Note: the PDK is modified. The flow below ran on IHP SG13G2 with a modified .lib file, in which the cells' delays, pin capacitances and power were randomly rescaled. The results are therefore not those of the original IHP SG13G2. The other PDK files (.lef, .gds, wire RC) are unchanged.

**config.mk**
```make
export PLATFORM = ihp-sg13g2
export DESIGN_NAME = div_seq
export DESIGN_NICKNAME = d
export VERILOG_FILES = /design/src/rtl/div_seq.sv
export SDC_FILE = /design/constraint.sdc
export NUM_CORES = 1
export LEC_CHECK = 0
export BUFFER_PORTS_ARGS = -buffer_cell sg13g2_buf_1
export CAP_MARGIN = 15
export CORE_MARGIN = 25
export CORE_UTILIZATION = 61
export CTS_CLUSTER_SIZE = 5
export DETAILED_ROUTE_END_ITERATION = 10
export GPL_TIMING_DRIVEN = 0
export HOLD_SLACK_MARGIN = 0.06
export LIB_FILES = /design/modified/sg13g2_stdcell_typ_1p20V_25C.lib
export PLACE_DENSITY = 0.86
export SYNTH_ARGS = -nofsm -noshare
export SYNTH_HDL_FRONTEND = slang
export SYNTH_SLANG_ARGS = --single-unit
```
**constraint.sdc**
```tcl
create_clock -name clk -period 3.19 [get_ports clk]
set_input_delay 0.1595 -clock clk [delete_from_list [all_inputs] [get_ports clk]]
set_output_delay 0.1595 -clock clk [all_outputs]
set_load 0.005 [all_outputs]
```
**src/rtl/div_seq.sv**
```systemverilog
// Restoring RV32M divider that borrows the core ALU; fixed latency 2*Width+4 cycles start-to-done.
// Backpressure: start is ignored while busy, abort flushes to IDLE without a done.
module div_seq #(
    parameter int Width = 32
) (
    input  logic             clk,
    input  logic             rst_n,
    input  logic             start,
    input  logic             abort,
    input  logic [1:0]       op,
    input  logic [Width-1:0] dividend,
    input  logic [Width-1:0] divisor,
    output logic             busy,
    output logic             done,
    output logic [Width-1:0] result,
    output logic [Width-1:0] alu_a,
    output logic [Width-1:0] alu_b,
    output logic [3:0]       alu_op,
    input  logic [Width-1:0] alu_c
);

    localparam int CW = (Width > 2) ? $clog2(Width) : 1;
    localparam logic [3:0] OP_ADD = 4'b0000;
    localparam logic [3:0] OP_SUB = 4'b1000;
    localparam logic [3:0] OP_CMP = 4'b0011;

    typedef enum logic [2:0] {
        S_IDLE, S_ABS_A, S_ABS_B, S_CMP, S_SUB, S_FIX, S_DONE
    } state_t;

    state_t            r_state, w_next;
    logic [Width-1:0]  r_q, r_r, r_b, r_result;
    logic [CW-1:0]     r_cnt;
    logic              r_rem, r_neg_a, r_neg_b, r_dz, r_take;
    logic [Width-1:0]  w_rp, w_sel;
    logic              w_neg;

    // Remainder shifted left with the next dividend bit; r_r[MSB] is the lost carry.
    assign w_rp  = {r_r[Width-2:0], r_q[Width-1]};
    assign w_sel = r_rem ? r_r : r_q;
    assign w_neg = r_rem ? r_neg_a : ((r_neg_a ^ r_neg_b) & ~r_dz);

    assign busy   = (r_state != S_IDLE);
    assign done   = (r_state == S_DONE);
    assign result = r_result;

    always_ff @(posedge clk or negedge rst_n) begin
        if (!rst_n) begin
            r_state <= S_IDLE;
        end else begin
            r_state <= w_next;
        end
    end

    always_comb begin
        w_next = r_state;
        alu_a  = '0;
        alu_b  = '0;
        alu_op = OP_ADD;
        case (r_state)
            S_IDLE: begin
                if (start) w_next = S_ABS_A;
            end
            S_ABS_A: begin
                alu_b  = r_q;
                alu_op = OP_SUB;
                w_next = S_ABS_B;
            end
            S_ABS_B: begin
                alu_b  = r_b;
                alu_op = OP_SUB;
                w_next = S_CMP;
            end
            S_CMP: begin
                alu_a  = w_rp;
                alu_b  = r_b;
                alu_op = OP_CMP;
                w_next = S_SUB;
            end
            S_SUB: begin
                alu_a  = w_rp;
                alu_b  = r_b;
                alu_op = OP_SUB;
                w_next = (r_cnt == '0) ? S_FIX : S_CMP;
            end
            S_FIX: begin
                alu_b  = w_sel;
                alu_op = OP_SUB;
                w_next = S_DONE;
            end
            S_DONE: begin
                w_next = S_IDLE;
            end
            default: begin
                w_next = S_IDLE;
            end
        endcase
        if (abort) w_next = S_IDLE;
    end

    always_ff @(posedge clk or negedge rst_n) begin
        if (!rst_n) begin
            r_q      <= '0;
            r_r      <= '0;
            r_b      <= '0;
            r_result <= '0;
            r_cnt    <= '0;
            r_rem    <= 1'b0;
            r_neg_a  <= 1'b0;
            r_neg_b  <= 1'b0;
            r_dz     <= 1'b0;
            r_take   <= 1'b0;
        end else if (!abort) begin
            case (r_state)
                S_IDLE: begin
                    if (start) begin
                        r_rem   <= op[1];
                        r_q     <= dividend;
                        r_b     <= divisor;
                        r_r     <= '0;
                        r_neg_a <= ~op[0] & dividend[Width-1];
                        r_neg_b <= ~op[0] & divisor[Width-1];
                        r_dz    <= (divisor == '0);
                        r_cnt   <= CW'(Width - 1);
                    end
                end
                S_ABS_A: if (r_neg_a) r_q <= alu_c;
                S_ABS_B: if (r_neg_b) r_b <= alu_c;
                S_CMP:   r_take <= r_r[Width-1] | alu_c[0];
                S_SUB: begin
                    r_r   <= r_take ? alu_c : w_rp;
                    r_q   <= {r_q[Width-2:0], r_take};
                    r_cnt <= r_cnt - 1'b1;
                end
                S_FIX:   r_result <= w_neg ? alu_c : w_sel;
                default: ;
            endcase
        end
    end

endmodule

```
**ihp-sg13g2_excerpts/config.mk**
```make
# From ihp-sg13g2/config.mk (excerpt)
# A value set with ?= is a default, which the design's own settings replace.
export DONT_USE_CELLS += \
sg13g2_lgcp_1 \
sg13g2_sighold \
sg13g2_slgcp_1 \
sg13g2_dfrbp_2
export CORE_MARGIN ?= 17.5
export PLACE_DENSITY ?= 0.65
export MIN_ROUTING_LAYER    ?= Metal2
export MAX_ROUTING_LAYER    ?= Metal5
```
**ihp-sg13g2_excerpts/tech.lef**
```lef
# From ihp-sg13g2/lef/sg13g2_tech.lef (excerpt)
LAYER Metal2
  TYPE ROUTING ;
  DIRECTION VERTICAL ;
  PITCH 0.48 ;
  WIDTH 0.20 ;
END Metal2
LAYER Metal3
  TYPE ROUTING ;
  DIRECTION HORIZONTAL ;
  PITCH 0.42 ;
  WIDTH 0.20 ;
END Metal3
LAYER Metal4
  TYPE ROUTING ;
  DIRECTION VERTICAL ;
  PITCH 0.48 ;
  WIDTH 0.20 ;
END Metal4
LAYER Metal5
  TYPE ROUTING ;
  DIRECTION HORIZONTAL ;
  PITCH 0.42 ;
  WIDTH 0.20 ;
END Metal5
# From ihp-sg13g2/lef/sg13g2_stdcell.lef (excerpt)
SITE CoreSite
  CLASS CORE ;
  SIZE 0.48 BY 3.78 ;
END CoreSite
```
**ihp-sg13g2_excerpts/setRC.tcl**
```tcl
# From ihp-sg13g2/setRC.tcl (excerpt)
# kohm/um and pF/um, for estimates until the routed wires are extracted.
set_layer_rc -layer Metal2 -resistance 2.53519E-03 -capacitance 1.69121E-04
set_layer_rc -layer Metal3 -resistance 1.54329E-03 -capacitance 1.82832E-04
set_layer_rc -layer Metal4 -resistance 6.31424E-04 -capacitance 1.66454E-04
set_layer_rc -layer Metal5 -resistance 6.84051E-04 -capacitance 8.57431E-05
set_wire_rc -signal -resistance 2.07259E-03 -capacitance 1.73072E-04
set_wire_rc -clock -resistance 2.48603E-03 -capacitance 1.44812E-04
```
**ihp-sg13g2_excerpts/modified/cells.lib**
```liberty
/* modified .lib (not the original values) */
/* Excerpt of the modified library that the flow read. It holds, for a selection of cell families,
   the type with the most total area after synthesis of run 1. Some cells of the worst setup path
   after layout of run 1 are included. Delay tables are given for some arcs of that path, cut to the
   rows and columns near its slews and loads. Of an arc's conditions, only those that set its delay
   on the path are kept. The other tables are samples, cut to their first index points. Other cells,
   attributes and tables are omitted. */
/* /design/modified/sg13g2_stdcell_typ_1p20V_25C.lib (modified) */
library (sg13g2_stdcell_typ_1p20V_25C) {
  delay_model : table_lookup;
  capacitive_load_unit (1,pf);
  leakage_power_unit : "1pW";
  time_unit : "1ns";
  voltage_unit : "1V";
  nom_voltage : 1.2;
  power_lut_template (POWER_7x7ds1) {
    variable_1 : input_transition_time;
    variable_2 : total_output_net_capacitance;
  }
  lu_table_template (TIMING_DELAY_7x7ds1) {
    variable_1 : input_net_transition;
    variable_2 : total_output_net_capacitance;
  }
  power_lut_template (passive_POWER_7x1ds1) {
    variable_1 : input_transition_time;
  }
  cell (sg13g2_a21oi_1) {
    area : 9.072;
    cell_leakage_power : 52.6594;
    pin (Y) {
      direction : "output";
      function : "!((A1*A2)+B1)";
    }
    pin (A1) {
      direction : "input";
      capacitance : 0.00343587;
    }
    pin (A2) {
      direction : "input";
      capacitance : 0.00347642;
    }
    pin (B1) {
      direction : "input";
      capacitance : 0.00328125;
    }
  }
  cell (sg13g2_a22oi_1) {
    area : 10.8486;
    pin (Y) {
      direction : "output";
      function : "!((A1*A2)+(B1*B2))";
      timing () {
        related_pin : "B1";
        timing_sense : negative_unate;
        timing_type : combinational;
        when : "(A1 * !A2)";
        cell_fall (TIMING_DELAY_7x7ds1) {
          index_1 ("0.174, 0.3294");
          index_2 ("0.001, 0.0234");
          values ( \
            "0.0759046, 0.189275", \
            "0.0958358, 0.237919" \
          );
        }
      }
    }
    pin (A1) {
      direction : "input";
      capacitance : 0.00353812;
    }
    pin (A2) {
      direction : "input";
      capacitance : 0.00352909;
    }
    pin (B1) {
      direction : "input";
      capacitance : 0.00346317;
    }
    pin (B2) {
      direction : "input";
      capacitance : 0.00343754;
    }
  }
  cell (sg13g2_and2_1) {
    area : 9.072;
    cell_leakage_power : 48.1635;
    pin (X) {
      direction : "output";
      function : "(A*B)";
      timing () {
        related_pin : "A";
        timing_sense : positive_unate;
        timing_type : combinational;
        cell_rise (TIMING_DELAY_7x7ds1) {
          index_1 ("0.0186, 0.0966, 0.174, 0.3294");
          index_2 ("0.001, 0.0234, 0.039");
          values ( \
            "0.0861867, 0.175607, 0.232421", \
            "0.128033, 0.218719, 0.275434", \
            "0.155494, 0.247254, 0.304262", \
            "0.194306, 0.289857, 0.346548" \
          );
        }
      }
    }
    pin (A) {
      direction : "input";
      capacitance : 0.00289852;
    }
    pin (B) {
      direction : "input";
      capacitance : 0.00289118;
    }
  }
  cell (sg13g2_buf_1) {
    area : 7.2576;
    cell_leakage_power : 73.9124;
    pin (X) {
      direction : "output";
      function : "A";
    }
    pin (A) {
      direction : "input";
      capacitance : 0.00210495;
    }
  }
  cell (sg13g2_buf_2) {
    area : 9.072;
    pin (X) {
      direction : "output";
      function : "A";
      timing () {
        related_pin : "A";
        timing_sense : positive_unate;
        timing_type : combinational;
        cell_rise (TIMING_DELAY_7x7ds1) {
          index_1 ("0.0966, 0.174, 0.3294, 0.6408");
          index_2 ("0.001, 0.0468");
          values ( \
            "0.103794, 0.182843", \
            "0.130684, 0.211376", \
            "0.169599, 0.254986", \
            "0.22304, 0.319401" \
          );
        }
      }
    }
    pin (A) {
      direction : "input";
      capacitance : 0.00243591;
    }
  }
  cell (sg13g2_dfrbpq_1) {
    area : 48.9888;
    cell_leakage_power : 372.677;
    pin (Q) {
      direction : "output";
      function : "IQ";
      timing () {
        related_pin : "CLK";
        timing_sense : non_unate;
        timing_type : rising_edge;
        cell_fall (TIMING_DELAY_7x7ds1) {
          index_1 ("0.0186, 0.0966");
          index_2 ("0.001, 0.0234, 0.039");
          values ( \
            "0.126514, 0.171477, 0.199859", \
            "0.157353, 0.202419, 0.230914" \
          );
        }
      }
    }
    pin (CLK) {
      direction : "input";
      capacitance : 0.00265889;
      internal_power () {
        rise_power (passive_POWER_7x1ds1) {
          index_1 ("0.0186, 0.0966, 0.174");
          values ( \
            "0.0108259, 0.0104473, 0.0104732" \
          );
        }
      }
    }
    pin (D) {
      direction : "input";
      capacitance : 0.00136284;
    }
    pin (RESET_B) {
      direction : "input";
      capacitance : 0.00488319;
    }
    ff (IQ,IQN) {
      clear : "RESET_B'";
      clocked_on : "CLK";
      next_state : "D";
    }
  }
  cell (sg13g2_inv_1) {
    area : 5.4432;
    cell_leakage_power : 24.5712;
    pin (Y) {
      direction : "output";
      function : "!(A)";
      timing () {
        related_pin : "A";
        timing_sense : negative_unate;
        timing_type : combinational;
        cell_rise (TIMING_DELAY_7x7ds1) {
          index_1 ("0.0186, 0.0966, 0.174, 0.3294");
          index_2 ("0.0234, 0.039");
          values ( \
            "0.0721624, 0.108916", \
            "0.108272, 0.146491", \
            "0.136876, 0.179551", \
            "0.181124, 0.234952" \
          );
        }
      }
    }
    pin (A) {
      direction : "input";
      capacitance : 0.00332624;
    }
  }
  cell (sg13g2_mux2_1) {
    area : 18.144;
    cell_leakage_power : 100.999;
    pin (X) {
      direction : "output";
      function : "(!S*A0)+(S*A1)";
      timing () {
        related_pin : "A0";
        timing_sense : positive_unate;
        timing_type : combinational;
        cell_rise (TIMING_DELAY_7x7ds1) {
          index_1 ("0.0186, 0.0966");
          index_2 ("0.001, 0.0234, 0.039");
          values ( \
            "0.0839835, 0.159055, 0.206242", \
            "0.121735, 0.19716, 0.24445" \
          );
        }
      }
      internal_power () {
        related_pin : "S";
        rise_power (POWER_7x7ds1) {
          index_1 ("0.0186, 0.0966");
          index_2 ("0.001, 0.0234");
          values ( \
            "0.0121629, 0.0126729", \
            "0.0120405, 0.0125246" \
          );
        }
      }
    }
    pin (A0) {
      direction : "input";
      capacitance : 0.00347569;
    }
    pin (A1) {
      direction : "input";
      capacitance : 0.00360576;
    }
    pin (S) {
      direction : "input";
      capacitance : 0.00631289;
    }
  }
  cell (sg13g2_nand2_1) {
    area : 7.2576;
    cell_leakage_power : 27.6235;
    pin (Y) {
      direction : "output";
      function : "!(A*B)";
      timing () {
        related_pin : "A";
        timing_sense : negative_unate;
        timing_type : combinational;
        cell_rise (TIMING_DELAY_7x7ds1) {
          index_1 ("0.0186, 0.0966");
          index_2 ("0.001, 0.0234, 0.039");
          values ( \
            "0.0184016, 0.0703568, 0.105378", \
            "0.0354015, 0.104906, 0.141176" \
          );
        }
      }
    }
    pin (A) {
      direction : "input";
      capacitance : 0.00395372;
    }
    pin (B) {
      direction : "input";
      capacitance : 0.00408002;
    }
  }
  cell (sg13g2_nor2_1) {
    area : 7.2576;
    cell_leakage_power : 37.3156;
    pin (Y) {
      direction : "output";
      function : "!(A+B)";
      timing () {
        related_pin : "A";
        timing_sense : negative_unate;
        timing_type : combinational;
        cell_rise (TIMING_DELAY_7x7ds1) {
          index_1 ("0.0186, 0.0966, 0.174");
          index_2 ("0.001, 0.0234");
          values ( \
            "0.0448843, 0.185021", \
            "0.0702033, 0.218323", \
            "0.0839608, 0.24738" \
          );
        }
      }
    }
    pin (A) {
      direction : "input";
      capacitance : 0.00304068;
    }
    pin (B) {
      direction : "input";
      capacitance : 0.00291906;
    }
  }
  cell (sg13g2_o21ai_1) {
    area : 9.072;
    cell_leakage_power : 43.0576;
    pin (Y) {
      direction : "output";
      function : "!((A1+A2)*B1)";
      timing () {
        related_pin : "B1";
        timing_sense : negative_unate;
        timing_type : combinational;
        when : "(!A1 * A2)";
        cell_rise (TIMING_DELAY_7x7ds1) {
          index_1 ("0.0966, 0.174");
          index_2 ("0.001, 0.0234");
          values ( \
            "0.0404935, 0.119277", \
            "0.050635, 0.148595" \
          );
        }
      }
      internal_power () {
        related_pin : "B1";
        rise_power (POWER_7x7ds1) {
          index_1 ("0.0186, 0.0966, 0.174");
          index_2 ("0.001, 0.0234, 0.039");
          values ( \
            "0.00286539, 0.00373432, 0.00372142", \
            "0.0026059, 0.00333497, 0.00340091", \
            "0.00285678, 0.00309022, 0.00332093" \
          );
        }
      }
    }
    pin (A1) {
      direction : "input";
      capacitance : 0.00431558;
    }
    pin (A2) {
      direction : "input";
      capacitance : 0.00427597;
    }
    pin (B1) {
      direction : "input";
      capacitance : 0.00410833;
    }
  }
  cell (sg13g2_or2_1) {
    area : 9.072;
    cell_leakage_power : 68.937;
    pin (X) {
      direction : "output";
      function : "(A+B)";
      timing () {
        related_pin : "A";
        timing_sense : positive_unate;
        timing_type : combinational;
        cell_rise (TIMING_DELAY_7x7ds1) {
          index_1 ("0.0186, 0.0966, 0.174");
          index_2 ("0.001, 0.0234");
          values ( \
            "0.0620034, 0.134575", \
            "0.102883, 0.176031", \
            "0.129247, 0.20335" \
          );
        }
      }
    }
    pin (A) {
      direction : "input";
      capacitance : 0.00249344;
    }
    pin (B) {
      direction : "input";
      capacitance : 0.00232009;
    }
  }
  cell (sg13g2_tielo) {
    area : 7.2576;
    cell_leakage_power : 31.8164;
    pin (L_LO) {
      direction : "output";
      function : "0";
    }
  }
  cell (sg13g2_xnor2_1) {
    area : 14.5152;
    cell_leakage_power : 77.9068;
    pin (Y) {
      direction : "output";
      function : "!(A^B)";
      timing () {
        related_pin : "A";
        timing_sense : non_unate;
        timing_type : combinational;
        cell_rise (TIMING_DELAY_7x7ds1) {
          index_1 ("0.0186, 0.0966, 0.174");
          index_2 ("0.001, 0.0234, 0.039");
          values ( \
            "0.0397092, 0.136083, 0.201733", \
            "0.0598146, 0.159566, 0.225482", \
            "0.0723045, 0.179848, 0.246333" \
          );
        }
      }
    }
    pin (A) {
      direction : "input";
      capacitance : 0.00809538;
    }
    pin (B) {
      direction : "input";
      capacitance : 0.00732717;
    }
  }
}
```
Results with the modified .lib:
**Cells and area after synthesis of run 1, for the excerpt's cell types**

Instances and area:

| cell | number | area of all instances (um2) |
|---|---|---|
| dfrbpq_1 | 141 | 6907.4 |
| o21ai_1 | 200 | 1814.4 |
| mux2_1 | 99 | 1796.3 |
| a21oi_1 | 68 | 616.9 |
| and2_1 | 68 | 616.9 |
| buf_1 | 75 | 544.3 |
| nand2_1 | 72 | 522.5 |
| nor2_1 | 69 | 500.8 |
| buf_2 | 46 | 417.3 |
| a22oi_1 | 34 | 368.9 |
| or2_1 | 4 | 36.3 |
| inv_1 | 6 | 32.7 |
| xnor2_1 | 2 | 29.0 |
| tielo | 1 | 7.3 |
| other types (17) | 226 | 2768.8 |
| all cells | 1111 | 16979.7 |

**Slew, load and delay along the final worst setup path of run 1**

With extracted wires. A load is pins plus wire; the timer also models wire resistance, so a delay can differ from the table's value at that load.

- Path kind: reg2out
- Launch clock arrival: 0.4133 ns

Arc by arc:

| cell | pins | transitions | input wire delay (ns) | input transition (ns) | fanout | load capacitance (pF) | cell delay (ns) |
|---|---|---|---|---|---|---|---|
| dfrbpq_1 | CLK->Q | rise->fall | 0.0000 | 0.0327 | 1 | 0.0168 | 0.1636 |
| buf_16 | A->X | fall->fall | 0.0002 | 0.0487 | 2 | 0.0151 | 0.0887 |
| buf_1 | A->X | fall->fall | 0.0001 | 0.0221 | 8 | 0.0443 | 0.1730 |
| inv_1 | A->Y | fall->rise | 0.0002 | 0.1570 | 5 | 0.0269 | 0.1398 |
| and2_1 | A->X | rise->rise | 0.0003 | 0.1137 | 1 | 0.0071 | 0.1590 |
| buf_4 | A->X | rise->rise | 0.0001 | 0.0565 | 3 | 0.0250 | 0.1230 |
| buf_1 | A->X | rise->rise | 0.0002 | 0.0464 | 8 | 0.0520 | 0.2296 |
| buf_2 | A->X | rise->rise | 0.0005 | 0.2397 | 3 | 0.0273 | 0.1944 |
| buf_1 | A->X | rise->rise | 0.0002 | 0.0783 | 8 | 0.0578 | 0.2625 |
| a22oi_1 | B1->Y | rise->fall | 0.0004 | 0.2658 | 1 | 0.0094 | 0.1364 |
| o21ai_1 | B1->Y | fall->rise | 0.0002 | 0.1001 | 1 | 0.0169 | 0.0974 |
| buf_1 | A->X | rise->rise | 0.0004 | 0.1611 | 1 | 0.0078 | 0.1340 |

- Data arrival time: 2.3174 ns
- Data required time: 3.0305 ns
- Setup slack: 0.7131 ns

Results with the modified .lib:
==> out/qor.txt, run 1 <==
Wl on Metal2: 25100 microns
CTS Buffer Depth: 3
Final ANT Viol Nets: 0
DRC Markers: 0
Critical path class: reg2out
Die Wd: 217 microns
Crit. Startpoint: r_state[1]$_DFFE_PN0P_
Cell taking the most area after synthesis: dfrbpq_1
Sw Share: 23.7%
Max Fanout on Critical Path: 8
Reg2reg setup slack: 0.86 ns
Post-CTS Setup Repair Bufs: 0
Gpl congestion: 0.560
Max-fanout violation count: 1
Vias in the first global route: 10600
RSZ-0062 raised after global routing: false
Mapped cell area: 17000 sq um
Initial Utilization: 62.9%
P&R area growth vs syn: 30.4%
Root Buffer: buf_8
Mapped Cells: 1111
Distinct cells, synth: 31
Clock transition at the registers of the reported paths: 0.04 ns
Cts bufs inserted: 49
Critical path depth in cells: 11
Logic pwr share: 24.7%
Initial antenna violation count: 0
Placed Cells: 1428
Synth area leaders: dfrbpq_1 (41%), o21ai_1 (11%), mux2_1 (11%), a21oi_1 (3.6%), and2_1 (3.6%)
Clk_skew: 0.0105 ns
Synth Flop Type: dfrbpq_1
Tot GR Track Use: 15.9%
Fillers: 994
Iter 0 DRT Violations: 1472
Yosys reg bits: 141
Detail Route Metal4 WL: 8140 microns
Critical path's largest stage delay: 0.26 ns
Die Y: 217 microns
Fmax: 404 MHz
Final #Nets: 1657
Crit path cell chain: buf_16 > buf_1 > inv_1 > and2_1 > buf_4 > buf_1 > buf_2 > buf_1 > a22oi_1 > o21ai_1 > buf_1
Most frequent cells after synthesis: o21ai_1 (200), dfrbpq_1 (141), mux2_1 (99)
Reg2reg start: r_state[1]$_DFFE_PN0P_
Ys Warns: 1
VDD IR max: 4.77 mV
# clock sinks: 141
Critical Path End: alu_b[31]
Per-cell routed wire length: 37.1 microns
Via count: 11200
Post-Layout Cell Count: 1566
Clock power frac: 37.7%
MaxCap Viol Count: 0
Min-delay worst type: in2reg
Clock Latency Late Sink: 0.42 ns
Fin crit share: 77.6%
Worst Tran Pin Value: 0.385 ns
Mean Syn Cell Area: 15.3 sq um
Top-count cell post-synth: o21ai_1
Share of cells above drive strength 1: 8.81%
Vias per cell: 7.15
Post-synth top area share: 40.7%
Syn Nets: 1213
Reg2reg path depth: 11
Dpl ws: 1.23 ns
PwrDens: 348 nW/um^2
Worst path top cell family by delay: buffers and inverters
GRT overflow: 0
Site Rows: 43
Largest net degree at the start of global routing: 17
Type of origin of the critical path: flop
1st-pass router iterations: 5
Top layer in use: Metal5
Area of the die: 47000 sq um
Slew Limit Fails: 0
Leakage: 290 nW
Crit path buffers/inverters: 8
Final Hold Violating Endpoints: 0
Final worst slack: 0.713 ns
Failing checks: max-fanout violations
CTS H-tree lvls: 5
NetSw: 1.83 mW
Core ar.: 27000 sq um
Total negative setup slack: 0 ns
Sequential fraction of the synthesis area: 40.7%
Post-layout util: 82.0%
Relative slew slack: 84.7%
CTS tree: built
Slowest CP cell: buf_1
Reg2reg end: r_q[27]$_DFFE_PN0P_
Final setup fails: 0
Sequential share of power: 37.6%
DRT Wirelength: 58100 microns
Antenna diodes: 0
Crit path DAT: 2.32 ns
CP required: 3.03 ns
Critical hold path startpoint: divisor[2]
Global-route wire length before repair: 84700 microns
Most used cell, CP: buf_1
Pint: 5.88 mW
Crit path time final: 2.48 ns
Crit. End Element: output port
Status: finished, violations left
N_taps: 0
I/O pin count: 204
Post-DP HPWL: 42400 microns
Input/output buffers: 201
Metal3 Wirelength: 24500 microns
[cells by family after synthesis]
| kind of cell | share of synthesized area [%] |
|---|---|
| mux | 10.6 |
| buf+inv | 9.22 |
| other cells | 0.0427 |
| simple gates | 19.7 |
| xor+xnor | 0.171 |
| flops | 40.7 |
| compound gates | 19.6 |
[sequential cells by signal (all words and copies together), names as in the netlist, 3 cells and up]
signal,cells
r_b,32
r_q,32
r_r,32
result,32
r_cnt,5
r_state,3
[routing by layer]
metal | up-vias | global-route usage [%]
Metal1 | 4905 | -
Metal5 | - | 0.0730
Metal4 | 61 | 2.94
Metal3 | 1102 | 23.7
Metal2 | 5126 | 39.0
[metrics by stage]
| step | cell area (sq um) | total power [mW] | hold slack (ns) |
|---|---|---|---|
| floorplan | 17000 | 4.04 | 0.222 |
| global placement | 18400 | 4.47 | 0.222 |
| detailed placement | 19300 | 4.61 | 0.226 |
| CTS | 22100 | 7.58 | 0.0607 |
| global route | 22100 | 7.88 | 0.0627 |
| finish | 22100 | 7.71 | 0.0939 |
[worst reg2reg max path, delay by kind of cell (launching register included)]
family	cells	stage delay [ns]
compound gates	2	0.21
simple gates	1	0.16
flops	1	0.16
buf+inv	8	1.68
[how the worst min path moves through the flow]
stage	to	slack [ns]	depth (start not counted)
4_1_cts	r_b[9]$_DFFE_PN0P_	0.06	3
6_report	r_b[2]$_DFFE_PN0P_	0.09	3
3_3_place_gp	result[10]$_DFFE_PN0P_	0.22	2
5_1_grt	r_b[9]$_DFFE_PN0P_	0.06	3
2_1_floorplan	result[0]$_DFFE_PN0P_	0.22	2
3_5_place_dp	result[16]$_DFFE_PN0P_	0.23	2
[power groups by stage]
stage / Clock [mW] / Combinational [mW] / Sequential [mW]
after global placement: 0 / 1.56 / 2.91
after CTS: 2.88 / 1.83 / 2.88
after detailed placement: 0 / 1.72 / 2.89
after global routing: 2.97 / 2.00 / 2.91
final: 2.91 / 1.90 / 2.90
after floorplan: 0 / 1.21 / 2.83
[area by class of cell]
type | count | area, sq um | area share, %
Buffer | 145 | 1530 | 6.92
Clock buffer | 62 | 1620 | 7.32
Inverter | 6 | 32.7 | 0.147
Multi-Input combinational cell | 818 | 8500 | 38.4
Sequential cell | 141 | 6910 | 31.2
Tie cell | 1 | 7.26 | 0.0328
Timing Repair Buffer | 393 | 3540 | 16.0
[cells in the final DEF (no fill, tap or decap), drive strengths merged]
master,netlist,routed
dfrbpq,141,141
nand3b,2,2
inv,6,6
nor3,5,5
a22oi,34,34
xnor2,2,2
nor4,10,10
nor2b,38,38
a221oi,35,35
o21ai,200,200
nand3,36,36
or2,4,4
nand4,2,2
buf,145,524
mux2,99,99
nand2,72,72
a21oi,68,68
nand2b,36,36
dlygate4sd3,0,76
nor2,71,71
and3,33,33
and2,69,69
tielo,1,1
a21o,2,2
[repair_timing]
item,CTS,global route
endpoints found under the setup margin,0,0
resized for setup,0,0
hold buffers,76,0
endpoints found under the hold margin,68,0
No activity file was read; power rests on OpenSTA's default activity.
==> run 2, diff against run 1 <==
Settings changed: ABC_AREA from default to 1, CORE_UTILIZATION 61 to 57, PLACE_DENSITY 0.86 to 0.81.
Clock period 3.19 ns to 2.3 ns, I/O delays scaled along.
Results with the modified .lib:
==> out/qor.txt, run 2 <==
Crit path DAT: 2.44 ns
Reg2reg setup slack: 0.17 ns
Final setup fails: 0
Synth area leaders: dfrbpq_1 (41%), nand2_1 (22%), o21ai_1 (11%), nand3_1 (6.1%), inv_1 (4.4%)
Antenna diodes: 0
Yosys reg bits: 141
Reg2reg end: r_dz$_DFFE_PN0P_
Most frequent cells in the layout: nand2_1 (510), buf_1 (341), o21ai_1 (204), dfrbpq_1 (141), inv_1 (135)
CP required: 2.61 ns
Crit. End Element: flop
Reg2reg path depth: 10
Leakage: 311 nW
Area of the die: 49000 sq um
Failing checks: max-fanout violations
DRT Wirelength: 56600 microns
Clock Latency Late Sink: 0.41 ns
Worst Tran Pin Value: 0.337 ns
Vias per cell: 6.34
Ys Warns: 1
Via count: 11600
Cell taking the most area after synthesis: dfrbpq_1
Mapped cell area: 16700 sq um
Placed Cells: 1653
Core ar.: 28400 sq um
Post-DP HPWL: 42100 microns
Final ANT Viol Nets: 0
CTS Buffer Depth: 3
Type of origin of the critical path: flop
Synth Flop Type: dfrbpq_1
Most frequent cells after synthesis: nand2_1 (510), o21ai_1 (204), dfrbpq_1 (141)
1st-pass router iterations: 5
Site Rows: 44
Commonest non-fill, non-tap cell in the layout: nand2_1
Relative slew slack: 86.6%
Clock transition at the registers of the reported paths: 0.03 ns
RSZ-0062 raised after global routing: false
Max Fanout on Critical Path: 8
Detail Route Metal4 WL: 6490 microns
Slew Limit Fails: 0
Mapped Cells: 1346
Share of cells above drive strength 1: 7.95%
Top layer in use: Metal5
Initial Utilization: 58.9%
Final #Nets: 1928
Clk_skew: 0.00784 ns
Die Y: 221 microns
Die Wd: 221 microns
Largest net degree at the start of global routing: 17
PwrDens: 555 nW/um^2
FF/Latch Area: 6910 sq um
Tot GR Track Use: 15.1%
# clock sinks: 141
MaxCap Viol Count: 0
Per-cell routed wire length: 30.8 microns
Reg2reg start: r_state[0]$_DFFE_PN0P_
Global-route wire length before repair: 82600 microns
Input/output buffers: 201
Critical path class: reg2reg
Status: finished, violations left
Post-CTS Setup Repair Bufs: 0
Root Buffer: buf_8
Min-delay worst type: in2async
Fmax: 470 MHz
CTS H-tree lvls: 5
VDD IR max: 8.72 mV
I/O pin count: 204
GRT overflow: 0
Fillers: 1197
Initial antenna violation count: 0
DRC Markers: 0
Iter 0 DRT Violations: 1270
CTS tree: built
Final worst slack: 0.173 ns
Post-synth top area share: 41.3%
Fin crit share: 92.5%
Post-layout util: 79.5%
Crit path time final: 2.13 ns
Max-fanout violation count: 1
Sequential fraction of the synthesis area: 41.3%
Metal3 Wirelength: 25500 microns
Vias in the first global route: 10900
Pwr Total: 12.5 mW
Final Hold Violating Endpoints: 0
Dpl ws: 0.467 ns
N_taps: 0
Cts bufs inserted: 49
Area of the multi-input gates: 7820 sq um
Distinct cells, synth: 23
Syn Nets: 1448
Top-count cell post-synth: nand2_1
Post-Layout Cell Count: 1837
P&R area growth vs syn: 34.9%
Wl on Metal2: 24400 microns
Gpl congestion: 0.571
Mean Syn Cell Area: 12.4 sq um
-- run 2: cell families (layout without fill, tap and decap cells) --
| family | count (synthesis) | count (layout) | synth area share (%) |
|---|---|---|---|
| other | 1 | 1 | 0.0434 |
| XOR/XNOR | 1 | 1 | 0.0867 |
| buffers and inverters | 240 | 731 | 12.0 |
| flip-flops | 141 | 141 | 41.3 |
| AND/OR/NAND/NOR | 757 | 757 | 35.5 |
| AO/OA/AOI/OAI | 206 | 206 | 11.2 |
-- run 2: worst max-delay path by stage --
stage,from,end,slack [ns],depth (start not counted)
detailed placement,r_state[2]$_DFFE_PN0P_,r_b[25]$_DFFE_PN0P_,0.47,11
finish,r_state[0]$_DFFE_PN0P_,r_dz$_DFFE_PN0P_,0.17,10
floorplan,r_state[0]$_DFFE_PN0P_,r_q[18]$_DFFE_PN0P_,1.32,9
global placement,rst_n,result[5]$_DFFE_PN0P_,-1.58,1
global route,r_state[2]$_DFFE_PN0P_,alu_b[17],0.11,12
CTS,r_state[2]$_DFFE_PN0P_,alu_b[27],0.16,12
-- run 2: report_power, final --
group / total, mW / switching (mW) / internal (mW)
combinational: 3.87 / 1.98 / 1.89
clock: 4.01 / 0.906 / 3.10
sequential: 4.66 / 0.429 / 4.23
total: 12.5 / 3.31 / 9.23
-- run 2: layout make-up --
class / instances / share of cell area (%)
inverters: 144 / 3.62
repair buffers: 429 / 18.7
clock buffers: 62 / 7.18
plain buffers: 96 / 5.26
flip-flops and latches: 141 / 30.6
tie cells: 1 / 0.0321
multi-input cells: 964 / 34.6
-- run 2: repair_timing --
action / CTS / global route
gates resized for setup: 0 / 1
hold endpoints to repair: 120 / 0
hold buffers: 122 / 0
endpoints found under the setup margin: 0 / 3
-- run 2: worst max-delay path, stage by stage (launching register included) --
cell and delay (ns):
dfrbpq_1 0.15, buf_8 0.09, nor2_2 0.12, buf_8 0.12, buf_1 0.24, nand3_1 0.23, nor2_1 0.13, nand3_1 0.09
dlygate4sd3_1 0.44, nand2_1 0.03, dlygate4sd3_1 0.39
-- run 2: metal layers --
metal   vias up  GRT usage, %
Metal1     5346             -
Metal2     5293          36.1
Metal3      973          24.3
Metal4       26          1.44
Metal5        -        0.0717
-- run 2: stage by stage --
| step | hold slack (ns) | setup TNS, ns | area (sq um) |
|---|---|---|---|
| after floorplan | 0.195 | 0 | 16700 |
| after global placement | 0.229 | -215.53 | 18200 |
| after detailed placement | 0.233 | 0 | 19000 |
| after CTS | 0.167 | 0 | 22600 |
| after global routing | 0.182 | 0 | 22600 |
| final | 0.172 | 0 | 22600 |
==> run 3, diff against run 2 <==
Clock period 2.3 ns to 2 ns, I/O delays scaled along.
Results with the modified .lib:
==> out/qor.txt, run 3 (same netlist as run 2, synthesis figures left out) <==
GRT overflow: 0
DRT Wirelength: 57600 microns
Tot GR Track Use: 15.3%
NetSw: 3.83 mW
Final setup fails: 0
Pwr Total: 14.5 mW
Status: finished, violations left
Final #Nets: 1936
CTS H-tree lvls: 5
Site Rows: 44
1st-pass router iterations: 7
Final Hold Violating Endpoints: 0
Per-cell routed wire length: 31.2 microns
N_taps: 0
Via count: 11900
Iter 0 DRT Violations: 1227
Failing checks: max-fanout violations
Design Area, Final: 22800 sq um
Core ar.: 28400 sq um
Global-route wire length before repair: 83700 microns
Post-DP HPWL: 42100 microns
P&R area growth vs syn: 35.9%
Crit path time final: 1.91 ns
DRC Markers: 0
I/O pin count: 204
Die Y: 221 microns
Vias per cell: 6.45
Sw Share: 26.4%
Initial antenna violation count: 0
RSZ-0062 raised after global routing: false
Largest net degree at the start of global routing: 17
# clock sinks: 141
Fin crit share: 95.4%
Dpl ws: 0.167 ns
CTS Buffer Depth: 3
Crit path DAT: 2.20 ns
Initial Utilization: 58.9%
Leakage: 309 nW
WHS: 0.148 ns
Relative slew slack: 86.0%
Share of cells above drive strength 1: 9.00%
CTS tree: built
Type of origin of the critical path: flop
Sequential share of power: 37.0%
Clk_skew: 0.00832 ns
Input/output buffers: 201
Area of the die: 49000 sq um
Antenna diodes: 0
Gpl congestion: 0.571
Reg2reg start: r_state[2]$_DFFE_PN0P_
Fmax: 524 MHz
Critical path class: reg2reg
Logic pwr share: 31.3%
PwrDens: 638 nW/um^2
MaxCap Viol Count: 0
Post-layout util: 80.1%
Post-DP Area: 19000 sq um
Slew Limit Fails: 0
Worst Tran Pin Value: 0.350 ns
Min-delay worst type: in2async
Crit. Startpoint: r_state[2]$_DFFE_PN0P_
Fillers: 1175
Final worst slack: 0.0929 ns
Root Buffer: buf_8
Clock power frac: 31.8%
Max Fanout on Critical Path: 8
Vias in the first global route: 11000
Pint: 10.7 mW
Most frequent cells in the layout: nand2_1 (510), buf_1 (323), o21ai_1 (204), dfrbpq_1 (141), inv_1 (134)
Crit. End Element: flop
Cts bufs inserted: 49
VDD IR max: 10.3 mV
Final ANT Viol Nets: 0
Max-fanout violation count: 1
Clock Latency Late Sink: 0.41 ns
Die Wd: 221 microns
CP required: 2.30 ns
Commonest non-fill, non-tap cell in the layout: nand2_1
Clock transition at the registers of the reported paths: 0.03 ns
-- run 3: changes by cell type in the layout (fill, tap and decap cells not counted), sizes merged --
cell         change
buf              +1
dlygate4sd3      +7
-- run 3: metrics by stage --
stage | instances | setup TNS (ns)
2_1_floorplan | 1346 | 0
3_3_place_gp | 1547 | -255.72
3_5_place_dp | 1653 | 0
4_1_cts | 1844 | 0
5_1_grt | 1845 | 0
6_report | 1845 | 0
-- run 3: repair_timing --
action / 4_1_cts / 5_1_grt
cloned: 0 / 0
setup buffers: 0 / 1
setup endpoints to repair: 32 / 54
hold buffers: 129 / 0
hold endpoints to repair: 130 / 0
resized for setup: 6 / 18
pin swaps: 0 / 1
-- run 3: layer usage --
metal	GRT usage, %	part of all wire (%)	wire, microns
Metal2	36.8	43	24500
Metal3	24.3	44	25500
Metal4	1.62	12	7170
Metal5	0.0717	0.74	428
-- run 3: final timing paths --
| path | end | cells after the start | slack [ns] |
|---|---|---|---|
| worst max-delay path | r_b[30]$_DFFE_PN0P_ | 10 | 0.09 |
| worst min-delay path | r_q[26]$_DFFE_PN0P_ | 2 | 0.15 |
| worst max register to register | r_b[30]$_DFFE_PN0P_ | 10 | 0.09 |
| worst min register to register | result[16]$_DFFE_PN0P_ | 2 | 0.24 |
| max in group asynchronous | r_b[5]$_DFFE_PN0P_ | 6 | 0.68 |
| min in group clk | result[16]$_DFFE_PN0P_ | 2 | 0.24 |
-- run 3: cell type report --
type,instances,area (sq um),area share (%)
clock buffers,62,1620,7.13
inverters,144,820,3.60
flip-flops and latches,141,6910,30.3
tie cells,1,7.26,0.0319
multi-input cells,964,7820,34.4
repair buffers,437,4390,19.3
plain buffers,96,1190,5.22
-- run 3: worst max-delay path, cell delays in order (launching register included) --
cell and delay (ns):
dfrbpq_1 0.15, buf_8 0.09, buf_4 0.13, nor2_2 0.13
nand2_2 0.13, inv_2 0.13, buf_2 0.14, buf_1 0.28
o21ai_1 0.08, dlygate4sd3_1 0.45, o21ai_1 0.10
-- run 3: power by group through the flow --
stage	registers, mW	clock network, mW	logic, mW
final	5.36	4.61	4.54
after global routing	5.42	4.73	4.82
after CTS	5.33	4.58	4.37
after detailed placement	5.36	0	3.99
after global placement	5.38	0	3.70
after floorplan	5.26	0	2.77
